**config.mk**
```make
export PLATFORM = ihp-sg13g2
export DESIGN_NAME = i2s_transmitter
export DESIGN_NICKNAME = d
export VERILOG_FILES = /design/src/rtl/i2s_transmitter.sv
export SDC_FILE = /design/constraint.sdc
export NUM_CORES = 1
export LEC_CHECK = 0
export ABC_AREA = 1
export BUFFER_PORTS_ARGS = -buffer_cell sg13g2_buf_2
export CORE_ASPECT_RATIO = 0.8
export CORE_UTILIZATION = 52
export DETAILED_ROUTE_END_ITERATION = 8
export PLACE_DENSITY = 0.78
export SLEW_MARGIN = 20
export SYNTH_ARGS = -nofsm -noshare
export SYNTH_HDL_FRONTEND = slang
export SYNTH_SLANG_ARGS = --single-unit
```
**constraint.sdc**
```tcl
create_clock -name i_clk -period 1.9 [get_ports i_clk]
set_input_delay 0.19 -clock i_clk [delete_from_list [all_inputs] [get_ports i_clk]]
set_output_delay 0.19 -clock i_clk [all_outputs]
set_load 0.005 [all_outputs]
```
**src/rtl/i2s_transmitter.sv**
```systemverilog
// I2S master transmitter: serialises parallel left/right samples MSB-first with generated SCK/WS.
// Define I2S_TX_LEFT_JUSTIFIED_EN for left-justified WS timing; default is standard I2S (one-bit delay).
module i2s_transmitter #(
  parameter int DATA_W   = 16,
  parameter int HALF_DIV = 4
) (
  input  logic              i_clk,
  input  logic              i_reset,
  input  logic              i_valid,
  input  logic [DATA_W-1:0] i_left,
  input  logic [DATA_W-1:0] i_right,
  output logic              o_ready,
  output logic              o_sck,
  output logic              o_ws,
  output logic              o_sd,
  output logic              o_frame_start,
  output logic              o_underrun
);

  localparam int FRAME_BITS = 2 * DATA_W;
  localparam int DIV_W      = (HALF_DIV > 1) ? $clog2(HALF_DIV) : 1;
  localparam int P_W        = $clog2(FRAME_BITS);
  localparam logic [DIV_W-1:0] DIV_LAST = DIV_W'(HALF_DIV - 1);
  localparam logic [P_W-1:0]   P_LAST   = P_W'(FRAME_BITS - 1);

  logic [DIV_W-1:0]      div_cnt;
  logic [P_W-1:0]        p_cnt;
  logic [FRAME_BITS-1:0] shift_q;
  logic [FRAME_BITS-1:0] last_q;
  logic [FRAME_BITS-1:0] buf_q;
  logic                  buf_full;

  logic                  div_tc;
  logic                  fall;
  logic                  frame_start;
  logic                  xfer;
  logic [P_W-1:0]        p_next;
  logic                  ws_next;
  logic [FRAME_BITS-1:0] in_pair;
  logic [FRAME_BITS-1:0] load_pair;

  assign o_ready     = ~buf_full & ~i_reset;
  assign xfer        = i_valid & o_ready;
  assign in_pair     = {i_left, i_right};
  assign div_tc      = (div_cnt == DIV_LAST);
  assign fall        = div_tc & o_sck;
  assign frame_start = fall & (p_cnt == P_LAST);
  assign p_next      = (p_cnt == P_LAST) ? '0 : p_cnt + 1'b1;

  // Buffered pair wins, then a same-cycle bypass, else repeat the last pair.
  assign load_pair = buf_full ? buf_q : (xfer ? in_pair : last_q);

`ifdef I2S_TX_LEFT_JUSTIFIED_EN
  assign ws_next = (p_next >= P_W'(DATA_W));
`else
  assign ws_next = (p_next >= P_W'(DATA_W - 1)) && (p_next <= P_W'(FRAME_BITS - 2));
`endif

  always_ff @(posedge i_clk) begin
    if (i_reset) begin
      div_cnt       <= '0;
      p_cnt         <= P_LAST;
      shift_q       <= '0;
      last_q        <= '0;
      buf_q         <= '0;
      buf_full      <= 1'b0;
      o_sck         <= 1'b0;
      o_ws          <= 1'b0;
      o_sd          <= 1'b0;
      o_frame_start <= 1'b0;
      o_underrun    <= 1'b0;
    end else begin
      o_frame_start <= 1'b0;
      o_underrun    <= 1'b0;

      if (div_tc) begin
        div_cnt <= '0;
        o_sck   <= ~o_sck;
      end else begin
        div_cnt <= div_cnt + 1'b1;
      end

      if (fall) begin
        p_cnt <= p_next;
        o_ws  <= ws_next;
        if (frame_start) begin
          o_sd          <= load_pair[FRAME_BITS-1];
          shift_q       <= {load_pair[FRAME_BITS-2:0], 1'b0};
          last_q        <= load_pair;
          o_frame_start <= 1'b1;
          o_underrun    <= ~buf_full & ~xfer;
        end else begin
          o_sd    <= shift_q[FRAME_BITS-1];
          shift_q <= {shift_q[FRAME_BITS-2:0], 1'b0};
        end
      end

      // A transfer landing on a frame start with the buffer empty bypasses it.
      if (frame_start && buf_full) begin
        buf_full <= 1'b0;
      end else if (xfer && !frame_start) begin
        buf_full <= 1'b1;
        buf_q    <= in_pair;
      end
    end
  end

endmodule

```
Word level (Yosys, flattened, before mapping). Cells that the tools add are included.

Flip-flop bits (word level): 109. Bits in latches: 0. Bits in writable memories: 0. ROM bits: 0. Bits of input ports: 35. Output and inout bits: 6. Word-level logic and storage cells: 45. Memories kept: 0.

Add/subtract/negate cells: 2. Multiply operators: 0. Divide/modulo/power cells: 0. $lt $le $gt $ge: 2. Eq/ne operators: 2. Shift operators: 0. Muxes and demuxes: 6. Bitwise logic cells: 12. Reductions and logical operators: 10.

Operator list (count): two-way mux 32 bit (3); NOT 1 bit (7); OR reduction 2 bit (3); adder 5 x 1 -> 5 bit, second input constant (1); bitwise AND 1 bit (5); equality test 5 bit, second input constant (1); greater-or-equal comparator 5 x 4 -> 1 bit, second input constant (1); less-or-equal comparator 5 bit, second input constant (1); two-way mux 5 bit (1); AND reduction 2 bit (2); logical AND 1 bit (3); OR reduction 3 bit (1); adder 2 x 1 -> 2 bit, second input constant (1); equality test 2 bit, second input constant (1); two-way mux 1 bit (2); zero test 1 bit (1).

Logic depth before layout (Yosys ltp). Gate-level depths: netlist of the first run.

Depth in word-level cells: 6. Mapped depth: 10. Gate-level depth less buffers: 7.

Worst setup path before layout of the first run. OpenSTA, ideal clock, no wires.

Path type: register -> register. From: register div_cnt[0]. To: register buf_q[24]. Setup time: 121 ps. Arrival time: 874 ps. Required time: 1779 ps. Path slack: 905 ps. Stages on the path, launching flop included: 11. Path buffers: 4. Period minus slack after synthesis: 995 ps. Cell sequence: dfrbpq_1 > nand2_2 > nor2b_2 > buf_2 > nand3_1 > buf_4 > buf_8 > buf_4 > nand3b_1 > nand2_1 > nor2_1.

Longest elaborated chain between the ends: 6. Elaborated cells between the ends (all ways): 8. Those cells by class: eq/ne: 1; bitwise: 3; reduce/logical: 4.

Ends and longest elaborated chain: from (decl) (RTL line 26) `logic [DIV_W-1:0] div_cnt;`; from (signal assigned) (RTL line 80) `div_cnt <= div_cnt + 1'b1;`; equality test 2 bit (*) (RTL line 45) `assign div_tc = (div_cnt == DIV_LAST);`; bitwise AND 1 bit (*) (RTL line 46) `assign fall = div_tc & o_sck;`; bitwise AND 1 bit (*) (RTL line 47) `assign frame_start = fall & (p_cnt == P_LAST);`; zero test 1 bit / logical AND 1 bit (equally long branches) (RTL line 101, 99); logical AND 1 bit / NOT 1 bit (equally long branches); AND reduction 2 bit (no source line) (*); to (signal assigned) (RTL line 103) `buf_q <= in_pair;`; to (decl) (RTL line 30) `logic [FRAME_BITS-1:0] buf_q;`.

Mark *: on every way between the ends. The rest lies on a longest branch, timed or not. A chain may end at the register's enable or synchronous reset.

Worst setup path after layout of the first run.
From: register p_cnt[1]. To: register last_q[5].

Longest elaborated chain between the ends: 3.

Ends and longest elaborated chain: from (decl) (RTL line 27) `logic [P_W-1:0] p_cnt;`; from (signal assigned) (RTL line 84) `p_cnt <= p_next;`; equality test 5 bit (RTL line 47); bitwise AND 1 bit (RTL line 47); AND reduction 2 bit (no source line); to (signal assigned) (RTL line 89) `last_q <= load_pair;`; to (decl) (RTL line 29) `logic [FRAME_BITS-1:0] last_q;`.

No other way between the ends.

==> results of run 1 <==
## metrics by stage
step	utilization	total power, mW	hold slack [ns]	instances	worst slack (ns)
after floorplan	-	3.45	0.269	806	0.905
after global placement	0.587	3.55	0.280	864	0.435
after detailed placement	0.587	3.56	0.290	864	0.349
after CTS	0.626	5.48	0.123	885	0.337
after global routing	0.626	5.61	0.126	885	0.225
final	0.626	5.46	0.145	885	0.346
## worst min-delay path, stage by stage
cell and delay [ns]:
buf_2 0.06, nand3b_1 0.09, nand2_1 0.04, nor2_1 0.03
## synthesized netlist by cell type (all sizes together)
cell,count,area [um2]
nand2,143,1040
dfrbpq,108,5290
a21oi,94,853
nor2,75,555
nand3,70,635
buf,58,564
o21ai,34,308
nand2b,33,299
nor2b,32,294
nand3b,31,394
inv,12,67.1
xnor2,3,43.5
nor3,2,18.1
a22oi,1,10.8
and2,1,9.07
nand4,1,10.9
tiehi,1,7.26
## cell families after synthesis
family | Yosys count | share of synthesized area
and+or+nand+nor | 388 | 0.313
AOI/OAI and AO/OA | 129 | 0.113
DFF | 108 | 0.509
buffers and inverters | 70 | 0.0607
xor gates and xnor gates | 3 | 0.00419
other | 1 | 0.000698
## cells in the final DEF (no fill, tap or decap), drive strengths merged
cell type | synthesis | layout
nand4 | 1 | 1
a21oi | 94 | 94
inv | 12 | 16
nand2b | 33 | 33
dfrbpq | 108 | 108
a22oi | 1 | 1
nor2 | 75 | 75
and2 | 1 | 1
buf | 58 | 133
nand3b | 31 | 31
xnor2 | 3 | 3
o21ai | 34 | 34
tiehi | 1 | 108
nor2b | 32 | 32
nand3 | 70 | 70
nor3 | 2 | 2
nand2 | 143 | 143
## registers in the layout, summed over array words and instances, names as in the netlist
name,cells
o_ws,1
shift_q,31
o_frame_start,1
buf_full,1
o_sd,1
div_cnt,2
buf_q,32
o_sck,1
last_q,32
p_cnt,5
o_underrun,1
## worst min-delay path by stage
stage                 from  slack (ns)  cells after the start         end
2_1_floorplan   div_cnt[0]        0.27                      1  div_cnt[0]
3_3_place_gp    div_cnt[0]        0.28                      1  div_cnt[0]
3_5_place_dp    div_cnt[0]        0.29                      1  div_cnt[0]
4_1_cts        i_right[11]        0.12                      4   buf_q[11]
5_1_grt        i_right[12]        0.13                      4   buf_q[12]
6_report         i_left[6]        0.15                      4   buf_q[22]
## power by group through the flow
stage               logic, mW  clock network [mW]  registers (mW)
floorplan               0.271                   0            3.18
global placement        0.359                   0            3.19
detailed placement      0.370                   0            3.19
CTS                     0.373                1.94            3.17
global route            0.422                2.02            3.17
finish                  0.378                1.91            3.17
## area by class of cell
type / count / area [um2]
flip-flops and latches: 108 / 5290
tie cells: 108 / 784
inverters: 12 / 67.1
fillers: 1029 / 7340
clock inverters: 4 / 21.8
repair buffers: 116 / 918
multi-input cells: 520 / 4470
clock buffers: 17 / 749
## routing by layer
metal   wire length (um)  vias to the layer above  track usage
Metal5                26                        -            0
Metal1                 -                     2634            -
Metal2             10800                     2235        0.227
Metal4               887                        5            0
Metal3              8220                      179        0.135
==> summary.md, run 1 <==
| Metric | Value |
|---|---|
| Status | `finished, violations left` |
| Failing checks | `fanout limit` |
| CP Class | `reg2reg` |
| Die Area | `31,200 um2` |
| RR Startpoint | `p_cnt[1]` |
| Post-DP Area | `11,500 um2` |
| Mean post-synth cell area | `14.9 um2` |
| Die Wd | `~190 um` |
| IO Port Bufs | `40` |
| Final Hold Fails | `0` |
| First-pass GRT wire length | `32.2 mm` |
| Core Region | `19,600 um2` |
| PwrDens | `444 nW/um2` |
| Flop and latch count out of synthesis | `about 110` |
| Layout Area Growth over Synthesis | `18.3%` |
| Clk sink count | `108` |
| I/O pins | `41` |
| Internal Power | `roughly 4.6 mW` |
| Post-route minimum period | `1.55 ns` |
| HP Class | `in2reg` |
| Critical Path RT | `between 2 and 2.5 ns` |
| Critical R2R Capture | `last_q[5]` |
| Initial DRC count | `about 330` |
| WP data arrival | `approximately 1.7 ns` |
| Worst path buffer plus inverter count | `3` |
| Worst-skew pair later-pin latency | `0.30 ns` |
| Clock power frac | `0.351` |
| Reg2Reg Depth | `9` |
| Post-DP HPWL | `15.3 mm` |
| Finished Cell Area | `12,300 um2` |
| Vias | `5,053` |
| Worst path depth | `9` |
| Post-CTS Hold Fix Bufs | `0` |
| MaxCap Viol Count | `0` |
| Final WL | `around 20 mm` |
| CTS H-tree depth | `4` |
| Final Cycle Share | `0.818` |
| Yosys warning total | `1` |
| CTS root buf | `buf_8` |
| Critical path origin | `p_cnt[1]` |
| # rows | `33` |
| Switching part of the total | `0.165` |
| Final setup viols | `0` |
| Worst-path cell chain | `nand2_1 -> nor2_1 -> nand3_1 -> buf_1 -> buf_1 -> buf_1 -> nor2b_1 -> nand2_1 -> a21oi_1` |
| Combinational Power Share | `0.069` |
| Clk_skew | `0.00803 ns` |
| Max incr delay on CP | `0.22 ns` |
| Inserted Clock Buffers | `17` |
| Total Neg Setup Slack | `0 ns` |
| Tapcell count | `0` |
| Critical path capture point | `last_q[5]` |
| Clock-pin slew on the worst setup and hold paths | `0.03 ns` |
| Largest net degree at the start of global routing | `17` |
| VDD IR max | `0.00543 V` |
| Setup Fix Bufs, Post-CTS | `0` |
| CTS tree | `built` |
| Deepest clock path buffer count | `2` |
| Starting density of the core | `0.530` |
| # diodes | `0` |
| Gate Count Post-Synth | `699` |
| Seq pwr share | `0.580` |
| Reg2reg setup slack | `about 0.35 ns` |
| Pins over their fanout limit | `1` |
| Slowest CP cell | `dfrbpq_1` |
| Final Slew Violations | `0` |
| Startpoint Class | `register` |
| Vias in the first global route | `5,130` |
| Vias per cell | `5.71` |
| Leakage | `516 nW` |
| Register area share after synthesis | `0.509` |
| GRT overflow | `0` |
| DRC | `0` |
| F_max | `around 0.64 GHz` |
| Relative slew slack | `0.836` |
| TritonRoute pass-1 iters | `4` |
| Worst-margin pin slew | `just over 0.4 ns` |
| WL/cell | `22.5 um` |
| Post-layout nets | `roughly 900` |
| Delay-heaviest family, CP | `simple AND/OR/NAND/NOR gates` |
| Post-synthesis cell area | `10,400 um2` |
| Initial antenna violation count | `0` |
| Total GRT Usage | `0.0882` |
| RSZ-0062 raised after global routing | `no` |
| GP Congestion | `0.476` |
| Post-cts gate resize count | `0` |
| Synth unique cells | `24` |
| CP endpoint kind | `register` |
| Worst Path Max Fanout | `8` |
| Die height | `162 um` |
| Share of post-route cells with drive strength above 1 | `0.0734` |
| CP dominant cell by count | `buf_1` |
| Psw | `0.901 mW` |
| ANT nets after route | `0` |
Note: power is estimated with default switching activity, not from simulation.
==> run 2, diff against run 1 <==
Settings changed: PLACE_DENSITY 0.78 to 0.81.
Clock period 1.9 ns to 1.3 ns, I/O delays scaled along.
==> run 2 against run 1 <==
The run still ends with fanout limit unresolved. Total power grew 47%. Sequential power grew 46%. Clock power grew 46%. Critical endpoint is now buf_q[17]. Cell count grew 1.4%. Sequential cell count is the same. Largest power group unchanged. Die area is the same.
==> summary.md, run 2 (same netlist as run 1, synthesis figures left out) <==
| Metric | Value |
|---|---|
| Max incr delay on CP | `0.21 ns` |
| Worst slack, placed | `between 0.05 and 0.06 ns` |
| Inserted Clock Buffers | `17` |
| Die Area | `a little over 30,000 um2` |
| Largest net degree at the start of global routing | `17` |
| Worst-margin pin slew | `~0.26 ns` |
| Vias per cell | `approximately 5.7` |
| VDD IR max | `between 0.009 and 0.01 V` |
| Top Registers | `buf_q x32, last_q x32, shift_q x31` |
| ANT nets after route | `0` |
| Starting density of the core | `0.530` |
| Cells after DPL | `875` |
| Worst path buffer plus inverter count | `3` |
| DRC | `0` |
| Final setup viols | `0` |
| Critical R2R Capture | `buf_q[17]` |
| Critical path capture point | `buf_q[17]` |
| Post-DP HPWL | `15.3 mm` |
| Most frequent cells in the layout | `140 x nand2_1, 108 x tiehi, 105 x dfrbpq_1` |
| Register area | `5300 um2` |
| Die height | `162 um` |
| Clock-pin slew on the worst setup and hold paths | `0.03 ns` |
| CP Class | `reg2reg` |
| Post-layout nets | `930` |
| GRT overflow | `0` |
| F_max | `0.829 GHz` |
| Commonest non-fill, non-tap cell in the layout | `nand2_1` |
| Tapcell count | `0` |
| Metal2 wire length | `about 11 mm` |
| MaxCap Viol Count | `0` |
| Post-route minimum period | `about 1.2 ns` |
| Clk sink count | `108` |
| Status | `finished, violations left` |
| Critical Path RT | `1.48 ns` |
| Final Hold Fails | `0` |
| CTS tree | `built` |
| Startpoint Class | `register` |
| Metal3 wire length | `approximately 8.3 mm` |
| WP data arrival | `1.38 ns` |
| Share of post-route cells with drive strength above 1 | `0.113` |
| # rows | `33` |
| Deepest clock path buffer count | `2` |
| Reg2Reg Depth | `9` |
| HP Class | `in2reg` |
| Reg2reg setup slack | `0.09 ns` |
| Core Region | `approximately 20,000 um2` |
| Final WL | `19.9 mm` |
| Delay-heaviest family, CP | `simple AND/OR/NAND/NOR gates` |
| Vias in the first global route | `5,123` |
| CTS root buf | `buf_8` |
| CTS H-tree depth | `4` |
| Final hold slack | `0.0241 ns` |
| Clk_skew | `0.00755 ns` |
| Total GRT Usage | `0.0881` |
| Initial DRC count | `339` |
| WL Metal4 | `between 800 and 900 um` |
| IO Port Bufs | `40` |
| CP endpoint kind | `register` |
| Post-CTS Hold Fix Bufs | `0` |
| Vias | `~5,000` |
| Finished Core Util | `0.636` |
| Die Wd | `193 um` |
| Setup WS post-layout | `0.0943 ns` |
| Initial antenna violation count | `0` |
| Layout Area Growth over Synthesis | `20.0%` |
| RR Startpoint | `p_cnt[1]` |
| PwrDens | `about 640 nW/um2` |
| Pins over their fanout limit | `1` |
| Worst Path Max Fanout | `8` |
| RSZ-0062 raised after global routing | `no` |
| Relative slew slack | `0.896` |
| Slowest CP cell | `dfrbpq_2` |
| # fillers | `a little under 1,000` |
| Multi-input combinational cell area | `4490 um2` |
| Worst-skew pair later-pin latency | `approximately 0.30 ns` |
| Final Non-Filler Cells | `approximately 900` |
| Worst path depth | `9` |
| # diodes | `0` |
| Worst-path cell chain | `nand2_1 -> nor2_1 -> nand3_1 -> buf_2 -> buf_2 -> buf_1 -> nand3b_1 -> nand2_1 -> nor2_1` |
| GP Congestion | `~0.49` |
| First-pass GRT wire length | `32.1 mm` |
| Failing checks | `fanout limit` |
| Final Cycle Share | `0.927` |
| TritonRoute pass-1 iters | `4` |
| Leakage | `approximately 520 nW` |
| Total Neg Setup Slack | `0 ns` |
| Final Slew Violations | `0` |
| I/O pins | `slightly above 40` |
| Critical path origin | `p_cnt[1]` |
| WL/cell | `22.2 um` |
[run 2: changes by cell type in the layout (fill, tap and decap cells not counted), sizes merged]
cell,change
buf,+12
[run 2: report_power, final]
group	total (mW)	switching, mW	internal [mW]
combinational	0.584	0.346	0.238
sequential	4.63	0.0325	4.59
clock	2.79	0.943	1.85
[run 2: layer usage]
metal | vias to the layer above | GRT usage | part of all wire
Metal3 | 163 | 0.135 | 0.42
Metal5 | - | 0 | 0
Metal1 | 2665 | - | -
Metal4 | 0 | 0.00156 | 0.041
Metal2 | 2317 | 0.225 | 0.54
[run 2: repair_timing]
item | CTS | global route
endpoints found under the setup margin | 0 | 84
gates resized for setup | 0 | 22
hold endpoints to repair | 0 | 0
setup buffers | 0 | 1
[run 2: area by class of cell]
class | count | area share
tie | 108 | 0.0628
clock inverter | 4 | 0.00174
sequential | 108 | 0.424
multi-input combinational | 520 | 0.359
timing repair buffer | 128 | 0.0865
clock buffer | 17 | 0.0600
inverter | 12 | 0.00538
[run 2: how the worst min path moves through the flow]
stage / start / endpoint / slack [ns] / cells after the start
after global placement: div_cnt[0] / div_cnt[0] / 0.28 / 1
after detailed placement: div_cnt[0] / div_cnt[0] / 0.29 / 1
final: i_reset / last_q[31] / 0.02 / 2
after global routing: i_reset / last_q[31] / 0.01 / 2
after floorplan: div_cnt[0] / div_cnt[0] / 0.27 / 1
after CTS: i_reset / last_q[31] / 0.01 / 2
[run 2: worst register-to-register path: cells and delay by family (launching register included)]
kind          cells  stage delay [ns]
flops             1             0.21
buf+inv           3             0.38
simple gates      6             0.50
[run 2: metrics by stage]
stage / power, mW / area (um2)
finish: 8.00 / 12500
detailed placement: 5.23 / 11700
CTS: 8.03 / 12400
global route: 8.25 / 12500
global placement: 5.20 / 11700
floorplan: 5.05 / 11200
==> run 3, diff against run 2 <==
Settings changed: CELL_PAD_IN_SITES_DETAIL_PLACEMENT set to 1, CELL_PAD_IN_SITES_GLOBAL_PLACEMENT set to 1, CORE_ASPECT_RATIO 0.8 to unset, CORE_UTILIZATION 52 to 43, PLACE_DENSITY 0.81 to 0.84.
==> run 3 against run 2 <==
The flow still finishes with violations (fanout limit). Routed wire length up 11%. Worst setup slack got worse by 0.0027 ns. Sequential share of layout area up 0.083 points. Largest cell class unchanged. Final area down 0.16%. Highest routed layer is now Metal5. Sequential power barely moved. Sequential cell count unchanged.
==> summary.md, run 3 (same netlist as run 1, synthesis figures left out) <==
| Metric | Value |
|---|---|
| Reg2Reg Depth | `6` |
| Post-DP HPWL | `17.2 mm` |
| Worst slack, placed | `around 0.011 ns` |
| Worst-margin pin slew | `roughly 0.22 ns` |
| Vias | `5,126` |
| # rows | `40` |
| CP Class | `reg2reg` |
| ANT nets after route | `0` |
| Relative slew slack | `0.913` |
| Critical Path RT | `1.49 ns` |
| Failing checks | `fanout limit` |
| Worst Path Max Fanout | `8` |
| Clk_skew | `about 0.0053 ns` |
| First-pass GRT wire length | `~36 mm` |
| Initial DRC count | `237` |
| TritonRoute pass-1 iters | `5` |
| Vias per cell | `5.75` |
| # fillers | `1,661` |
| I/O pins | `41` |
| Inserted Clock Buffers | `17` |
| Final setup viols | `0` |
| Most frequent cells in the layout | `138 x nand2_1, 108 x tiehi, 104 x dfrbpq_1` |
| Finished Cell Area | `between 10,000 and 15,000 um2` |
| Deepest clock path buffer count | `2` |
| Final Cycle Share | `0.930` |
| Tapcell count | `0` |
| GP Congestion | `0.459` |
| Post-DP Area | `11,600 um2` |
| Die height | `191 um` |
| Total power draw | `8.03 mW` |
| Die Area | `36,300 um2` |
| Top Registers | `buf_q x32, last_q x32, shift_q x31` |
| GRT overflow | `0` |
| Clock-pin slew on the worst setup and hold paths | `0.03 ns` |
| HP Class | `in2reg` |
| Startpoint Class | `register` |
| CTS H-tree depth | `4` |
| CTS root buf | `buf_8` |
| Commonest non-fill, non-tap cell in the layout | `nand2_1` |
| Total Neg Setup Slack | `0 ns` |
| Final WL | `22.1 mm` |
| Status | `finished, violations left` |
| Final Slew Violations | `0` |
| VDD IR max | `0.00631 V` |
| Register area | `5300 um2` |
| Post-layout nets | `924` |
| CP endpoint kind | `register` |
| CTS tree | `built` |
| Die Wd | `about 190 um` |
| WL/cell | `between 20 and 25 um` |
| Initial antenna violation count | `0` |
| Setup WS post-layout | `about 0.092 ns` |
| Post-route minimum period | `1.21 ns` |
| Vias in the first global route | `5,497` |
| PwrDens | `644 nW/um2` |
| Core Region | `23,400 um2` |
| Clk sink count | `roughly 110` |
| MaxCap Viol Count | `0` |
| F_max | `just over 0.8 GHz` |
| IO Port Bufs | `40` |
| Hold Crit Depth | `4` |
| Largest net degree at the start of global routing | `17` |
| DRC | `0` |
| Multi-input combinational cell area | `4500 um2` |
| Layout Area Growth over Synthesis | `19.8%` |
| Worst-skew pair later-pin latency | `0.30 ns` |
| # diodes | `0` |
| Share of post-route cells with drive strength above 1 | `0.112` |
| Post-CTS Hold Fix Bufs | `0` |
| WP data arrival | `1.40 ns` |
| Pins over their fanout limit | `1` |
| Total GRT Usage | `0.0845` |
| Leakage | `649 nW` |
| Final Hold Fails | `0` |
| Starting density of the core | `0.444` |
[run 3: cell types whose count changed in the layout (fill, tap and decap cells not counted), sizes merged]
cell  delta
buf      -6
[run 3: path summary, 6_finish.rpt]
| check | from | to | slack [ns] |
|---|---|---|---|
| worst min register to register | div_cnt[0] | div_cnt[0] | 0.28 |
| worst max register to register | buf_full | buf_q[2] | 0.09 |
| worst max-delay path | buf_full | buf_q[2] | 0.09 |
| worst min-delay path | i_left[2] | buf_q[18] | 0.08 |
[run 3: final cells by class]
cell class                 instances  share of cell area
sequential                       108               0.425
tie                              108              0.0629
inverter                          12             0.00538
clock buffer                      17              0.0601
multi-input combinational        520               0.361
timing repair buffer             122              0.0840
clock inverter                     4             0.00175
[run 3: worst max-delay path, stage by stage (launching register included)]
cell and delay, ns:
dfrbpq_1 0.21, nor3_1 0.20, buf_2 0.22, buf_1 0.22, nand3b_1 0.14, nand2_1 0.06, nor2_1 0.03
[run 3: metal layers]
metal	share of wire	wire, um	track usage
Metal2	0.57	12500	0.221
Metal3	0.40	8900	0.127
Metal4	0.031	678	0.000860
Metal5	0.00032	7	0
[run 3: through the flow]
| step | hold WS [ns] | util | std cells |
|---|---|---|---|
| floorplan | 0.269 | - | 806 |
| global placement | 0.279 | 0.496 | 868 |
| detailed placement | 0.289 | 0.496 | 868 |
| CTS | 0.0675 | 0.529 | 889 |
| global route | 0.0575 | 0.532 | 891 |
| finish | 0.0826 | 0.532 | 891 |
[run 3: timing repair]
action / CTS / global route
setup buffers: 0 / 2
cloned: 0 / 0
setup endpoints to repair: 3 / 69
pin swaps: 0 / 3
resized for setup: 2 / 20
[run 3: where the power goes]
part	internal, mW	switching, mW
clock	1.85	0.962
sequential	4.59	0.0357
combinational	0.231	0.352
total	6.68	1.35
